--- config.mk ---
export PLATFORM = asap7
export DESIGN_NAME = player_fsm_flat
export DESIGN_NICKNAME = d
export VERILOG_FILES = /design/src/rtl/player_fsm_if.sv /design/src/rtl/player_fsm.sv /design/src/flat_wrapper.sv
export SDC_FILE = /design/constraint.sdc
export NUM_CORES = 1
export LEC_CHECK = 0
export BUFFER_PORTS_ARGS = -buffer_cell BUFx4_ASAP7_75t_R
export CORE_MARGIN = 0.75
export CORE_UTILIZATION = 45
export CORNER = TC
export DETAILED_ROUTE_END_ITERATION = 16
export PLACE_DENSITY = 0.69
export SYNTH_ARGS = -nofsm -noshare
export SYNTH_HDL_FRONTEND = slang
export SYNTH_SLANG_ARGS = --single-unit
--- constraint.sdc ---
# times in ps, capacitances in fF
create_clock -name clk -period 370 [get_ports clk]
set_input_delay 0 -clock clk [delete_from_list [all_inputs] [get_ports clk]]
set_output_delay 0 -clock clk [all_outputs]
set_load 1 [all_outputs]
--- src/rtl/player_fsm_if.sv ---
// ============================================================================
// Module : player_fsm_if
// Brief  : Player action/opponent inputs and registered player status outputs.
// Rev    : 1.0  initial release
// ============================================================================
`default_nettype none

interface player_fsm_if;
  logic [2:0] action;
  logic [3:0] opp_pos;
  logic [3:0] pos;
  logic [2:0] state;
  logic       hit;
  logic [1:0] hit_dmg;
  logic       airborne;
  logic       guarding;
  logic       busy;

  modport master (
    output action, opp_pos,
    input  pos, state, hit, hit_dmg, airborne, guarding, busy
  );

  modport slave (
    input  action, opp_pos,
    output pos, state, hit, hit_dmg, airborne, guarding, busy
  );
endinterface

`default_nettype wire

--- src/rtl/player_fsm.sv ---
// ============================================================================
// Module : player_fsm
// Brief  : Fighting-game player controller: move, jump, kick, punch, guard.
// Rev    : 1.0  initial release
// ============================================================================
`default_nettype none

module player_fsm #(
  parameter logic [3:0] START_POS    = 4'd2,
  parameter logic [3:0] MAX_POS      = 4'd15,
  parameter int         JUMP_CYCLES  = 4,
  parameter int         KICK_CYCLES  = 3,
  parameter int         PUNCH_CYCLES = 2,
  parameter int         KICK_RANGE   = 2,
  parameter int         PUNCH_RANGE  = 1
) (
  input  wire logic      clk,
  input  wire logic      rst,
  player_fsm_if.slave    bus
);

  typedef enum logic [2:0] {
    ST_IDLE  = 3'd0,
    ST_JUMP  = 3'd1,
    ST_KICK  = 3'd2,
    ST_PUNCH = 3'd3,
    ST_GUARD = 3'd4
  } state_t;

  localparam logic [2:0] C_ACT_NONE  = 3'd0;
  localparam logic [2:0] C_ACT_JUMP  = 3'd1;
  localparam logic [2:0] C_ACT_KICK  = 3'd2;
  localparam logic [2:0] C_ACT_PUNCH = 3'd3;
  localparam logic [2:0] C_ACT_GUARD = 3'd4;
  localparam logic [2:0] C_ACT_FWD   = 3'd5;
  localparam logic [2:0] C_ACT_BACK  = 3'd6;
  localparam logic [2:0] C_ACT_RSVD  = 3'd7;

  localparam logic [3:0] C_JUMP_LAST  = 4'(JUMP_CYCLES - 1);
  localparam logic [3:0] C_KICK_LAST  = 4'(KICK_CYCLES - 1);
  localparam logic [3:0] C_PUNCH_LAST = 4'(PUNCH_CYCLES - 1);
  localparam logic [3:0] C_KICK_RNG   = 4'(KICK_RANGE);
  localparam logic [3:0] C_PUNCH_RNG  = 4'(PUNCH_RANGE);

  state_t     state_q, state_d;
  logic [3:0] pos_q, pos_d;
  logic [3:0] cnt_q, cnt_d;
  logic [2:0] prev_action_q, prev_action_d;
  logic       hit_q, hit_d;
  logic [1:0] hit_dmg_q, hit_dmg_d;

  logic [2:0] w_act;
  logic [3:0] w_dist;
  logic       w_new_press;
  logic       w_can_move;

  always_comb begin
    w_act       = (bus.action == C_ACT_RSVD) ? C_ACT_NONE : bus.action;
    w_dist      = (bus.opp_pos > pos_q) ? (bus.opp_pos - pos_q) : 4'd0;
    w_new_press = (w_act != prev_action_q);
    w_can_move  = (state_q == ST_IDLE) || (state_q == ST_JUMP);

    state_d       = state_q;
    pos_d         = pos_q;
    cnt_d         = cnt_q;
    prev_action_d = w_act;
    hit_d         = 1'b0;
    hit_dmg_d     = 2'd0;

    // Forward stops one square short of the opponent; both directions saturate.
    if (w_can_move) begin
      if (w_act == C_ACT_FWD && pos_q < MAX_POS && w_dist > 4'd1) begin
        pos_d = pos_q + 4'd1;
      end else if (w_act == C_ACT_BACK && pos_q > 4'd0) begin
        pos_d = pos_q - 4'd1;
      end
    end

    case (state_q)
      ST_IDLE: begin
        if (w_new_press && w_act == C_ACT_JUMP) begin
          state_d = ST_JUMP;
          cnt_d   = 4'd0;
        end else if (w_new_press && w_act == C_ACT_KICK) begin
          state_d = ST_KICK;
          cnt_d   = 4'd0;
        end else if (w_new_press && w_act == C_ACT_PUNCH) begin
          state_d = ST_PUNCH;
          cnt_d   = 4'd0;
        end else if (w_act == C_ACT_GUARD) begin
          state_d = ST_GUARD;
        end
      end
      ST_JUMP: begin
        if (cnt_q == C_JUMP_LAST) begin
          state_d = ST_IDLE;
          cnt_d   = 4'd0;
        end else begin
          cnt_d = cnt_q + 4'd1;
        end
      end
      ST_KICK: begin
        if (cnt_q == C_KICK_LAST) begin
          state_d = ST_IDLE;
          cnt_d   = 4'd0;
          if (w_dist <= C_KICK_RNG) begin
            hit_d     = 1'b1;
            hit_dmg_d = 2'd2;
          end
        end else begin
          cnt_d = cnt_q + 4'd1;
        end
      end
      ST_PUNCH: begin
        if (cnt_q == C_PUNCH_LAST) begin
          state_d = ST_IDLE;
          cnt_d   = 4'd0;
          if (w_dist <= C_PUNCH_RNG) begin
            hit_d     = 1'b1;
            hit_dmg_d = 2'd1;
          end
        end else begin
          cnt_d = cnt_q + 4'd1;
        end
      end
      ST_GUARD: begin
        if (w_act != C_ACT_GUARD) begin
          state_d = ST_IDLE;
        end
      end
      default: begin
        state_d = ST_IDLE;
        cnt_d   = 4'd0;
      end
    endcase
  end

  always_ff @(posedge clk) begin
    if (rst) begin
      state_q       <= ST_IDLE;
      pos_q         <= START_POS;
      cnt_q         <= 4'd0;
      prev_action_q <= C_ACT_NONE;
      hit_q         <= 1'b0;
      hit_dmg_q     <= 2'd0;
    end else begin
      state_q       <= state_d;
      pos_q         <= pos_d;
      cnt_q         <= cnt_d;
      prev_action_q <= prev_action_d;
      hit_q         <= hit_d;
      hit_dmg_q     <= hit_dmg_d;
    end
  end

  assign bus.pos      = pos_q;
  assign bus.state    = state_q;
  assign bus.hit      = hit_q;
  assign bus.hit_dmg  = hit_dmg_q;
  assign bus.airborne = (state_q == ST_JUMP);
  assign bus.guarding = (state_q == ST_GUARD);
  assign bus.busy     = (state_q == ST_JUMP) || (state_q == ST_KICK) || (state_q == ST_PUNCH);

endmodule

`default_nettype wire

--- src/flat_wrapper.sv ---
// flat-port wrapper written by rule: the top's interface ports become plain ports
module player_fsm_flat 
#(
  parameter logic [3:0] START_POS    = 4'd2,
  parameter logic [3:0] MAX_POS      = 4'd15,
  parameter int         JUMP_CYCLES  = 4,
  parameter int         KICK_CYCLES  = 3,
  parameter int         PUNCH_CYCLES = 2,
  parameter int         KICK_RANGE   = 2,
  parameter int         PUNCH_RANGE  = 1
)
  (clk, rst, bus_action, bus_opp_pos, bus_pos, bus_state, bus_hit, bus_hit_dmg, bus_airborne, bus_guarding, bus_busy);
  player_fsm_if bus_i ();
  input  wire logic clk;
  input  wire logic rst;
  input wire logic [$bits(bus_i.action)-1:0] bus_action;
  input wire logic [$bits(bus_i.opp_pos)-1:0] bus_opp_pos;
  output wire logic [$bits(bus_i.pos)-1:0] bus_pos;
  output wire logic [$bits(bus_i.state)-1:0] bus_state;
  output wire logic [$bits(bus_i.hit)-1:0] bus_hit;
  output wire logic [$bits(bus_i.hit_dmg)-1:0] bus_hit_dmg;
  output wire logic [$bits(bus_i.airborne)-1:0] bus_airborne;
  output wire logic [$bits(bus_i.guarding)-1:0] bus_guarding;
  output wire logic [$bits(bus_i.busy)-1:0] bus_busy;
  assign bus_i.action = bus_action;
  assign bus_i.opp_pos = bus_opp_pos;
  assign bus_pos = bus_i.pos;
  assign bus_state = bus_i.state;
  assign bus_hit = bus_i.hit;
  assign bus_hit_dmg = bus_i.hit_dmg;
  assign bus_airborne = bus_i.airborne;
  assign bus_guarding = bus_i.guarding;
  assign bus_busy = bus_i.busy;
  player_fsm #(.START_POS(START_POS), .MAX_POS(MAX_POS), .JUMP_CYCLES(JUMP_CYCLES), .KICK_CYCLES(KICK_CYCLES), .PUNCH_CYCLES(PUNCH_CYCLES), .KICK_RANGE(KICK_RANGE), .PUNCH_RANGE(PUNCH_RANGE)) u_core (.clk(clk), .rst(rst), .bus(bus_i));
endmodule
== Word-level counts from Yosys, hierarchy flattened ==
Cells that the tools add are included.

* $add $sub $neg: 4
* Multipliers: 0
* Divide/modulo/power cells: 0
* $lt $le $gt $ge: 6
* Equal/unequal tests: 22
* Shift-type cells: 0
* Multiplexer cells: 30
* Bitwise operators: 1
* Reductions and logical operators: 14

{| class="wikitable"
|+ Operator list
! kind !! number
|-
| 4-bit 2-to-1 mux || 9
|-
| 3-bit 2-to-1 mux || 9
|-
| 4-bit case mux with 5 select lines || 1
|-
| 3-bit == test, second input constant || 5
|-
| 3-bit case mux with 5 select lines || 1
|-
| 3-bit by 2-bit == test with 1-bit output, second input constant || 4
|-
| 4-bit by 1-bit adder with 4-bit output, second input constant || 2
|-
| 4-bit by 2-bit == test with 1-bit output, second input constant || 2
|-
| 4-bit by 1-bit greater-than comparator with 1-bit output, second input constant || 2
|-
| 2-bit by 1-bit inequality test with 1-bit output, second input constant || 4
|-
| 3-bit by 1-bit == test with 1-bit output, second input constant || 2
|-
| 1-bit logical AND || 6
|-
| 2-bit 2-to-1 mux || 3
|-
| 1-bit 2-to-1 mux || 5
|-
| 5-bit inequality test, second input constant || 1
|-
| 5-bit AND reduction || 1
|-
| 4-bit by 1-bit == test with 1-bit output, second input constant || 1
|-
| 4-bit greater-than comparator || 1
|-
| 4-bit by 1-bit less-or-equal comparator with 1-bit output, second input constant || 1
|-
| 4-bit by 2-bit less-or-equal comparator with 1-bit output, second input constant || 1
|-
| 4-bit less-than comparator, second input constant || 1
|-
| 4-bit inequality test, second input constant || 1
|-
| 2-bit case mux with 2 select lines || 1
|-
| 2-bit AND reduction || 2
|-
| 9 further kinds || 11
|}

* Flip-flop bits (word level): 17
* Bits in latches: 0
* Bits in writable memories: 0
* Bits in read-only memories: 0
* Bits of input ports: 9
* Output and inout bits: 13
* Logic and storage cells: 83
* Memories kept: 0

== Depth between registers and ports, before layout ==
Gate-level depths: netlist (run 1).

* Depth after elaboration: 8
* Gate-level depth with buffers: 12
* Mapped depth without buffers: 11

== Worst setup path before layout (run 1) ==
No wires, ideal clock.

* Path type: flip-flop to flip-flop
* Start: reg u_core.pos_q[0], in the netlist u_core.bus.pos[0]
* End: reg u_core.pos_q[2], in the netlist u_core.bus.pos[2]
* Library setup time: 19.5 ps
* Arrival: 400.4 ps
* Required time: 350.5 ps
* Slack: -49.9 ps
* Stages on the path, launching flop included: 13
* Path buffers: 1
* Clock period less this slack: 419.9 ps
* Cell sequence: DFFHQNx1 > BUFx4f > OR2x2 > FAx1 > INVx1 > OR3x1 > AOI221x1 > NOR3x1 > FAx1 > INVx1 > OR5x1 > NAND2x1 > AO21x1

* Word-level cells in the longest chain between the ends: 6
* Elaborated cells between the ends (all ways): 15
* Those cells by class: add/sub (3); order compare (4); mux (3); reduce/logical (5)

{| class="wikitable"
|+ Ends and longest elaborated chain
! item !! line !! RTL
|-
| start: declaration || player_fsm.sv:46 || <nowiki>logic [3:0] pos_q, pos_d;</nowiki>
|-
| start signal: assignment || player_fsm.sv:148 || <nowiki>pos_q <= pos_d;</nowiki>
|-
| 4-bit subtractor / 4-bit greater-than comparator (equally long branches) || player_fsm.sv:59 || <nowiki>w_dist = (bus.opp_pos > pos_q) ? (bus.opp_pos - pos_q) : 4'd0;</nowiki>
|-
| 4-bit 2-to-1 mux || player_fsm.sv:59 ||
|-
| 4-bit by 1-bit greater-than comparator with 1-bit output || player_fsm.sv:72 || <nowiki>if (w_act == C_ACT_FWD && pos_q < MAX_POS && w_dist > 4'd1) begin</nowiki>
|-
| 1-bit logical AND || player_fsm.sv:72 ||
|-
| 2-bit nonzero test (no line) || - ||
|-
| 2-bit AND reduction (no line) || - ||
|}

Several ways; a longest one is shown, not always the timed one. The select of a mux whose other input is x is not followed.
A chain may end at the register's enable or synchronous reset.

== Final worst setup path (run 1) ==
Ends and elaborated chain as after synthesis.

==> metrics.csv, run 1 <==
stage;metric;value;unit
placement;dp_hpwl;284;µm
layout;drive_gt1_frac;0.435;
placement;port_buffers;21;
power_and_ir_drop;ir_worst_vdd;1750;µV
floorplan;core_area;40.2;µm²
sta;worstMarginPinSlew;100;ps
layout;final_nets;205;
routing;wl_per_cell;1.51;µm
floorplan;ios;22;
yosys;ys_async_sr_fraction;0;
yosys;synth_flop_cell;DFFHQNx1;
yosys;synth.yosys.seq_area_share;0.260;
global_routing;grt_usage;0.0697;
routing;wl_m4;20;µm
placement;post_dp_cell_area;22.4;µm²
power_and_ir_drop;p_per_area;6290;mW/mm²
routing;remaining_drc_errors;0;
layout;syn2layout_area_growth;22.0;%
yosys;ys_types;38;
layout;final_common_cell;INVx1;
routing;dr.pass1.iters;2;
sta;period_needed;371;ps
placement;dp.cells;227;
global_routing;grt_overflow;0;
routing;m3WireLength;191;µm
worst_setup_path;arrival;414;ps
sta;grt_setup_unrepaired;yes;
floorplan;dieWidth;8.01;µm
job;drv_cap;0;
sta;post-route-period-util;1.00;
worst_setup_path;reg2reg_slack;-1;ps
routing;ant_nets;0;
worst_setup_path;cpPeakStageDelay;58;ps
routing;num_vias;1499;
global_routing;grt_pass1_wl;595;µm
sta;setup_slack;-1.08;ps
clock_network;htreeDepth;1;
worst_setup_path;endpoint_kind;flip-flop;
run_status;outcome;complete, but fails checks;
global_routing;grt_pass1_vias;1485;
yosys;ys_ff_latch;17;
floorplan;die-area;64.2;µm²
worst_setup_path;crit_family;simple AND/OR/NAND/NOR gates;
clock_network;cts_buffers;3;
yosys;synthCells;160;
layout;design_area;23.3;µm²
clock_network;root_buffer;BUFx2;
worst_hold_path;hold_class;in2reg;
floorplan;fp.dieH;8.01;µm
worst_setup_path;worstPathRequired;413;ps
sta;finalMaxSlewViolations;0;
sta;setup_tns;-1.08;ps
yosys;synth_area_per_cell;0.119;µm²
clock_network;cts.sinks;17;
sta;setup_viol;1;
yosys;syn-cell-area;19.1;µm²
worst_setup_path;start_kind;flip-flop;
clock_network;clk_latency;45;ps
clock_network;cts.clk_slew.worst_paths;31;ps
global_routing;grt_max_degree;16;
sta;relSlewSlack;0.687;
worst_setup_path;cpMaxStageDelayCell;DFFHQNx1;
layout;final_cell_mix;INVx1 (27), BUFx4 (21), DFFHQNx1 (17), AND2x2 (11), BUFx2 (11);
worst_setup_path;critPathMaxFanout;3;
power_and_ir_drop;power;146;µW
routing;drtIter0Drc;16;
routing;viasPerCell;6.27;
floorplan;rows;23;
placement;gp_congestion;0.496;
yosys;syn_nets;171;
routing;m2_length;138;µm
clock_network;ctsLongestPathBuffers;2;
clock_network;tritoncts;built;
worst_setup_path;worstPathCellList;OR2x2 -> FAx1 -> INVx1 -> OR3x1 -> AOI221x1 -> NOR3x1 -> FAx1 -> INVx1 -> OR5x1 -> AND4x1 -> AO21x1;
sta;fmax;2690;MHz
worst_setup_path;critPathKind;reg2reg;
layout;post_layout_nonfiller_instances;239;
floorplan;start_util;0.474;
layout;antennaDiodeCount;0;
yosys;yosysWarnings;1;
run_status;violations;negative setup slack;
routing;wl;361;µm
sta;clock_skew;4.26;ps
power_and_ir_drop;power.leakage;21.2;nW
worst_setup_path;path_buf_inv;2;
sta;hold_viol_final;0;
clock_network;cts_resized;0;
## per-layer routing
layer	up-vias	part of all wire	GRT usage
M1	605	-	-
M2	812	0.38	0.138
M3	69	0.53	0.155
M4	13	0.055	0.0227
M5	0	0.028	0.0192
M6	0	0	0
M7	-	0	0
## flip-flops by register name, indices dropped and copies added, names as in the netlist
register	flops
u_core.bus.hit	1
u_core.bus.hit_dmg	2
u_core.bus.pos	4
u_core.bus.state	3
u_core.cnt_q	4
u_core.prev_action_q	3
## final cells by class
class	count	area (µm²)
clock buffer	4	0.292
fill	235	17.0
inverter	28	1.24
multi-input combinational	108	12.1
sequential	17	4.96
tap	46	1.34
timing repair buffer	36	3.35
## Yosys cell counts, types with 2 or more instances
library cell,count,area (µm²)
AO32x1,3,0.350
AO21x1,4,0.350
AND3x1,9,0.787
OR4x1,3,0.306
NOR3x1,2,0.321
OR5x1,2,0.233
XOR2x1,2,0.350
NOR2x1,7,0.612
DFFHQNx1,17,4.96
AND2x2,11,0.962
BUFx6f,3,0.437
INVx1,27,1.18
NAND3x1,2,0.321
OR4x2,2,0.233
BUFx2,2,0.146
OR2x2,5,0.437
AOI21x1,5,0.583
AND4x1,4,0.408
FAx1,2,0.408
XOR2x2,2,0.321
OA211x2,7,0.816
NAND2x1,9,0.787
AO211x2,2,0.467
OA21x2,7,0.714
XNOR2x2,3,0.481
OR3x1,6,0.525
## cell families after synthesis
| family | count (synthesis) | share of synthesized area |
|---|---|---|
| buffers and inverters | 35 | 0.106 |
| xor gates and xnor gates | 7 | 0.0604 |
| AOI/OAI and AO/OA | 34 | 0.220 |
| adders and majority gates | 3 | 0.0290 |
| and+or+nand+nor | 64 | 0.325 |
| DFF | 17 | 0.260 |
## timing repair
item	4_1_cts	5_1_grt
hold buffers	7	0
pin swaps	2	0
gates cloned	0	0
hold endpoints to repair	5	0
endpoints found under the setup margin	1	2
setup buffers	1	0
## power by group
part / switching, mW / leakage, nW / internal, mW
logic: 0.0271 / 17.2 / 0.0293
clock network: 0.0173 / 0.273 / 0.0110
registers: 0.00355 / 3.76 / 0.0580
## stage by stage
step | hold slack (ps) | worst slack [ps] | util
finish | 3.40 | -1.08 | 0.579
CTS | 2.41 | 0.984 | 0.579
detailed placement | 25.5 | -2.31 | 0.557
floorplan | -5.29 | -48.7 | -
global route | 3.29 | -12.1 | 0.579
global placement | 24.4 | 9.00 | 0.557
## worst register-to-register path, stage by stage, from the launching register on
cell and delay [ps]:
DFFHQNx1 58, OR2x2 29, FAx1 35, INVx1 22, OR3x1 33, AOI221x1 25
NOR3x1 29, FAx1 28, INVx1 20, OR5x1 46, AND4x1 22, AO21x1 22
## worst paths after layout
check,from,end,depth (start not counted)
worst max-delay path,u_core.bus.pos[0],u_core.bus.pos[2],11
worst min-delay path,rst,u_core.cnt_q[2],4
worst max register to register,u_core.bus.pos[0],u_core.bus.pos[2],11
worst min register to register,u_core.cnt_q[2],u_core.cnt_q[2],2
(Power assumes the default switching activity.)
==> run 2, diff against run 1 <==
- CORE_MARGIN: 0.75 -> default
==> run 2 against run 1 <==
The run now ends clean. Largest power group unchanged. Non-clock buffer count rose by 1. First-iteration DRC count rose by 63%. Power rose by 0.37%. Die area rose by 13%. Combinational power barely moved. Clock power rose by 2%. Clock skew fell by 1.2 ps. Maximum frequency rose by 1.2%. Sequential cell count did not move. Via count fell by 1.0%.
==> metrics.csv, run 2 (synthesized netlist as in run 1, its figures left out) <==
stage;metric;value;unit
run_status;outcome;finished clean;
global_routing;grt_max_degree;16;
routing;remaining_drc_errors;0;
layout;final_common_cell;INVx1;
sta;clock_skew;3.08;ps
sta;period_needed;367;ps
worst_setup_path;timing.rr.start;u_core.bus.pos[0];
worst_setup_path;cpMaxStageDelayCell;DFFHQNx1;
power_and_ir_drop;power.leakage;21.3;nW
clock_network;cts.sinks;17;
sta;grt_setup_unrepaired;yes;
placement;post_dp_cell_area;22.4;µm²
floorplan;dieWidth;8.51;µm
worst_setup_path;cpPeakStageDelay;58;ps
routing;num_vias;1484;
routing;drtIter0Drc;26;
routing;wl_m4;27;µm
floorplan;ios;22;
worst_setup_path;cp-startpoint;u_core.bus.pos[0];
job;drv_cap;0;
routing;dr.pass1.iters;3;
layout;antennaDiodeCount;0;
worst_setup_path;critPathKind;reg2reg;
layout;final_cell_mix;INVx1 (27), BUFx4 (21), DFFHQNx1 (17), BUFx2 (12), AND2x2 (11);
routing;viasPerCell;6.18;
power_and_ir_drop;p_per_area;6290;mW/mm²
global_routing;grt_pass1_vias;1471;
worst_setup_path;worstPathRequired;418;ps
routing;ant_nets;0;
routing;wl;360;µm
placement;port_buffers;21;
routing;m2_length;132;µm
routing;m3WireLength;184;µm
worst_setup_path;path_depth;11;
clock_network;tritoncts;built;
sta;finalMaxSlewViolations;0;
sta;post-route-period-util;0.991;
placement;gp_congestion;0.513;
clock_network;clk_latency;45;ps
clock_network;root_buffer;BUFx2;
clock_network;htreeDepth;1;
layout;fillers;235;
worst_hold_path;hold_class;in2reg;
floorplan;rows;23;
worst_setup_path;rr_endpoint;u_core.bus.pos[2];
clock_network;cts_buffers;3;
floorplan;start_util;0.474;
placement;dp_hpwl;283;µm
worst_setup_path;path_buf_inv;2;
sta;hold_viol_final;0;
layout;seq_area;4.96;µm²
layout;drive_gt1_frac;0.438;
worst_setup_path;endpoint_kind;flip-flop;
placement;dp.cells;227;
worst_setup_path;worstPathCellList;OR2x2 -> FAx1 -> BUFx3 -> MAJx3 -> AO211x2 -> NOR3x1 -> FAx1 -> INVx1 -> OR5x1 -> AND4x1 -> AO21x1;
worst_setup_path;rr_worst_depth;11;
global_routing;grt_overflow;0;
worst_setup_path;crit_path_end;u_core.bus.pos[2];
layout;multiInputGateArea;12.1;µm²
floorplan;core_area;40.2;µm²
layout;design_area;23.4;µm²
sta;relSlewSlack;0.694;
worst_setup_path;timing.critical_path.mode_cell;FAx1;
clock_network;ctsLongestPathBuffers;2;
layout;post_layout_nonfiller_instances;240;
clock_network;cts.clk_slew.worst_paths;31;ps
global_routing;grt_pass1_wl;610;µm
power_and_ir_drop;ir_worst_vdd;1590;µV
worst_setup_path;arrival;414;ps
worst_hold_path;worstHoldStart;rst;
sta;worstMarginPinSlew;97.9;ps
sta;setup_viol;0;
global_routing;grt_usage;0.0676;
sta;fmax;2730;MHz
floorplan;fp.dieH;8.51;µm
routing;wl_per_cell;1.50;µm
layout;syn2layout_area_growth;22.4;%
layout;final_nets;206;
worst_setup_path;critPathMaxFanout;3;
floorplan;die-area;72.5;µm²
worst_setup_path;reg2reg_slack;3;ps
worst_setup_path;crit_family;simple AND/OR/NAND/NOR gates;
worst_setup_path;start_kind;flip-flop;
-- run 2: cell types whose count changed in the layout (fill, tap and decap cells not counted) --
cell,previous run,this run
BUFx2,11,12
-- run 2: worst register-to-register path, stage by stage (launching register included) --
cell and delay, ps:
DFFHQNx1 58, OR2x2 30, FAx1 38, BUFx3 32, MAJx3 27, AO211x2 31
NOR3x1 19, FAx1 25, INVx1 19, OR5x1 46, AND4x1 22, AO21x1 22
-- run 2: where the power goes --
part | total [mW] | internal [mW] | switching [mW]
Sequential | 0.0615 | 0.0580 | 0.00354
Clock | 0.0289 | 0.0110 | 0.0179
Combinational | 0.0565 | 0.0295 | 0.0270
Total | 0.147 | 0.0985 | 0.0484
-- run 2: cell type report --
| type | instances | share of cell area |
|---|---|---|
| Clock buffer | 4 | 0.0125 |
| Tap cell | 46 | 0.0574 |
| Inverter | 28 | 0.0531 |
| Multi-Input combinational cell | 108 | 0.518 |
| Sequential cell | 17 | 0.212 |
| Timing Repair Buffer | 37 | 0.147 |
-- run 2: worst min path at each step --
stage                                 end  slack (ps)  cells past startpoint
floorplan                 u_core.cnt_q[2]          -5                      1
global placement          u_core.cnt_q[2]          24                      2
detailed placement        u_core.cnt_q[2]          25                      2
CTS                 u_core.bus.hit_dmg[1]         0.5                      3
global route              u_core.cnt_q[2]           2                      4
finish                    u_core.cnt_q[2]           2                      4
-- run 2: through the flow --
step	total power, mW	worst slack [ps]	hold slack, ps	util	TNS (ps)
finish	0.147	3.19	2.08	0.580	0
global route	0.152	-9.55	1.81	0.580	-9.55
CTS	0.147	2.02	0.497	0.576	0
detailed placement	0.118	-2.56	24.7	0.557	-2.56
global placement	0.117	8.48	24.4	0.557	0
floorplan	0.105	-48.7	-5.29	-	-85.8
-- run 2: layer usage --
metal | part of all wire | global-route usage
M7 | 0 | 0
M6 | 0 | 0
M5 | 0.042 | 0.0244
M4 | 0.075 | 0.0197
M3 | 0.51 | 0.142
M2 | 0.37 | 0.142
-- run 2: timing repair --
item,4_1_cts,5_1_grt
gates resized for setup,0,0
endpoints found under the setup margin,1,1
hold endpoints to repair,5,1
setup buffers,0,1
pin swaps,1,3
hold buffers,7,1
==> run 3, diff against run 2 <==
- PLACE_DENSITY: 0.69 -> 0.75
==> run 3 against run 2 <==
Highest routed layer unchanged. Critical endpoint unchanged. Largest power group unchanged. Final area shrank 0.31%. Utilization fell by 0.18 points. Power is 1.0% lower. Clock power is 4% lower. Largest cell class unchanged. Combinational power hardly changed. The run now ends with negative setup slack unresolved. Cell count decreased by 0.42%. Maximum frequency is 1.6% lower. Clock skew increased by 0.13 ps.
==> metrics.csv, run 3 (synthesized netlist as in run 1, its figures left out) <==
stage;metric;value;unit
clock_network;cts.sinks;17;
run_status;outcome;complete, but fails checks;
worst_setup_path;critPathKind;reg2reg;
clock_network;cts.clk_slew.worst_paths;29;ps
job;drv_cap;0;
placement;place_ws;-3.57;ps
layout;final_nets;205;
worst_setup_path;critPathMaxFanout;3;
clock_network;htreeDepth;1;
routing;m3WireLength;187;µm
sta;fmax;2680;MHz
power_and_ir_drop;ir_worst_vdd;1940;µV
routing;viasPerCell;6.28;
routing;dr.pass1.iters;3;
floorplan;core_area;40.2;µm²
floorplan;ios;22;
clock_network;tritoncts;built;
run_status;violations;negative setup slack;
layout;antennaDiodeCount;0;
worst_hold_path;hold_class;in2reg;
sta;hold_slack;3.49;ps
sta;finalMaxSlewViolations;0;
layout;final_common_cell;INVx1;
sta;setup_viol;1;
placement;port_buffers;21;
sta;worstMarginPinSlew;101;ps
layout;drive_gt1_frac;0.435;
floorplan;die-area;72.5;µm²
floorplan;rows;23;
global_routing;grt_usage;0.0682;
placement;dp.cells;227;
global_routing;grt_pass1_vias;1492;
clock_network;cts_buffers;3;
sta;period_needed;373;ps
power_and_ir_drop;p_per_area;6250;mW/mm²
global_routing;grt_max_degree;16;
clock_network;ctsLongestPathBuffers;2;
sta;post-route-period-util;1.01;
power_and_ir_drop;power.leakage;21.2;nW
worst_setup_path;timing.critical_path.mode_cell;FAx1;
layout;final_cell_mix;INVx1 (27), BUFx4 (21), DFFHQNx1 (17), AND2x2 (11), BUFx2 (11);
routing;wl_m4;29;µm
worst_setup_path;cpMaxStageDelayCell;DFFHQNx1;
floorplan;start_util;0.474;
floorplan;fp.dieH;8.51;µm
sta;setup_slack;-2.64;ps
layout;post_layout_nonfiller_instances;239;
routing;ant_nets;0;
routing;wl;358;µm
global_routing;grt_pass1_wl;621;µm
clock_network;root_buffer;BUFx2;
layout;syn2layout_area_growth;22.0;%
sta;relSlewSlack;0.684;
sta;setup_tns;-2.64;ps
sta;clock_skew;3.21;ps
worst_setup_path;arrival;415;ps
worst_hold_path;worstHoldPathCells;3;
clock_network;clk_latency;44;ps
worst_setup_path;start_kind;flip-flop;
worst_setup_path;cpPeakStageDelay;57;ps
placement;post_dp_cell_area;22.4;µm²
worst_setup_path;worstPathCellList;OR2x2 -> FAx1 -> BUFx3 -> MAJx3 -> AO211x2 -> NOR3x1 -> FAx1 -> INVx1 -> OR5x1 -> AND4x1 -> AO21x1;
layout;design_area;23.3;µm²
placement;gp_congestion;0.494;
worst_setup_path;worstPathRequired;413;ps
sta;grt_setup_unrepaired;yes;
sta;hold_viol_final;0;
layout;postLayoutCoreUtil;0.579;
routing;m2_length;129;µm
clock_network;cts_resized;0;
power_and_ir_drop;power;145;µW
placement;dp_hpwl;287;µm
global_routing;grt_overflow;0;
worst_setup_path;endpoint_kind;flip-flop;
routing;drtIter0Drc;31;
floorplan;dieWidth;8.51;µm
routing;remaining_drc_errors;0;
routing;wl_per_cell;1.50;µm
routing;num_vias;1501;
worst_setup_path;rr_worst_depth;11;
run 3: final cells by class:
class | instances | area (µm²)
multi-input combinational | 108 | 12.1
fill | 211 | 17.0
inverter | 28 | 1.24
sequential | 17 | 4.96
tap | 46 | 1.34
clock buffer | 4 | 0.292
timing repair buffer | 36 | 3.35
run 3: worst paths after layout:
check	from	to	slack (ps)
worst min-delay path	bus_opp_pos[0]	u_core.bus.hit_dmg[1]	3
worst max register to register	u_core.bus.pos[0]	u_core.bus.pos[2]	-3
worst min register to register	u_core.cnt_q[2]	u_core.cnt_q[2]	80
worst max-delay path	u_core.bus.pos[0]	u_core.bus.pos[2]	-3
run 3: routing by layer:
| metal | up-vias | share of wire | track usage |
|---|---|---|---|
| M7 | - | 0 | 0 |
| M5 | 0 | 0.034 | 0.0156 |
| M4 | 15 | 0.081 | 0.0226 |
| M3 | 80 | 0.52 | 0.152 |
| M2 | 802 | 0.36 | 0.137 |
| M6 | 0 | 0 | 0 |
| M1 | 604 | - | - |
run 3: repair_timing:
item                                    in CTS  in global routing
endpoints found under the setup margin       1                  2
pin swaps                                    2                  1
hold buffers                                 7                  0
hold endpoints to repair                     5                  0
cloned                                       0                  0
setup buffers                                1                  0
run 3: critical path: cells and delay by family (launching register included):
| kind | cells | cell delay [ps] |
|---|---|---|
| adders and majority gates | 3 | 89 |
| AOI/OAI and AO/OA | 2 | 53 |
| buffers and inverters | 2 | 51 |
| DFF | 1 | 57 |
| and+or+nand+nor | 4 | 119 |
run 3: power by group:
part	leakage (nW)	internal [mW]	switching, mW
registers	3.76	0.0580	0.00352
logic	17.2	0.0291	0.0270
clock network	0.273	0.0110	0.0167
total	21.2	0.0982	0.0472
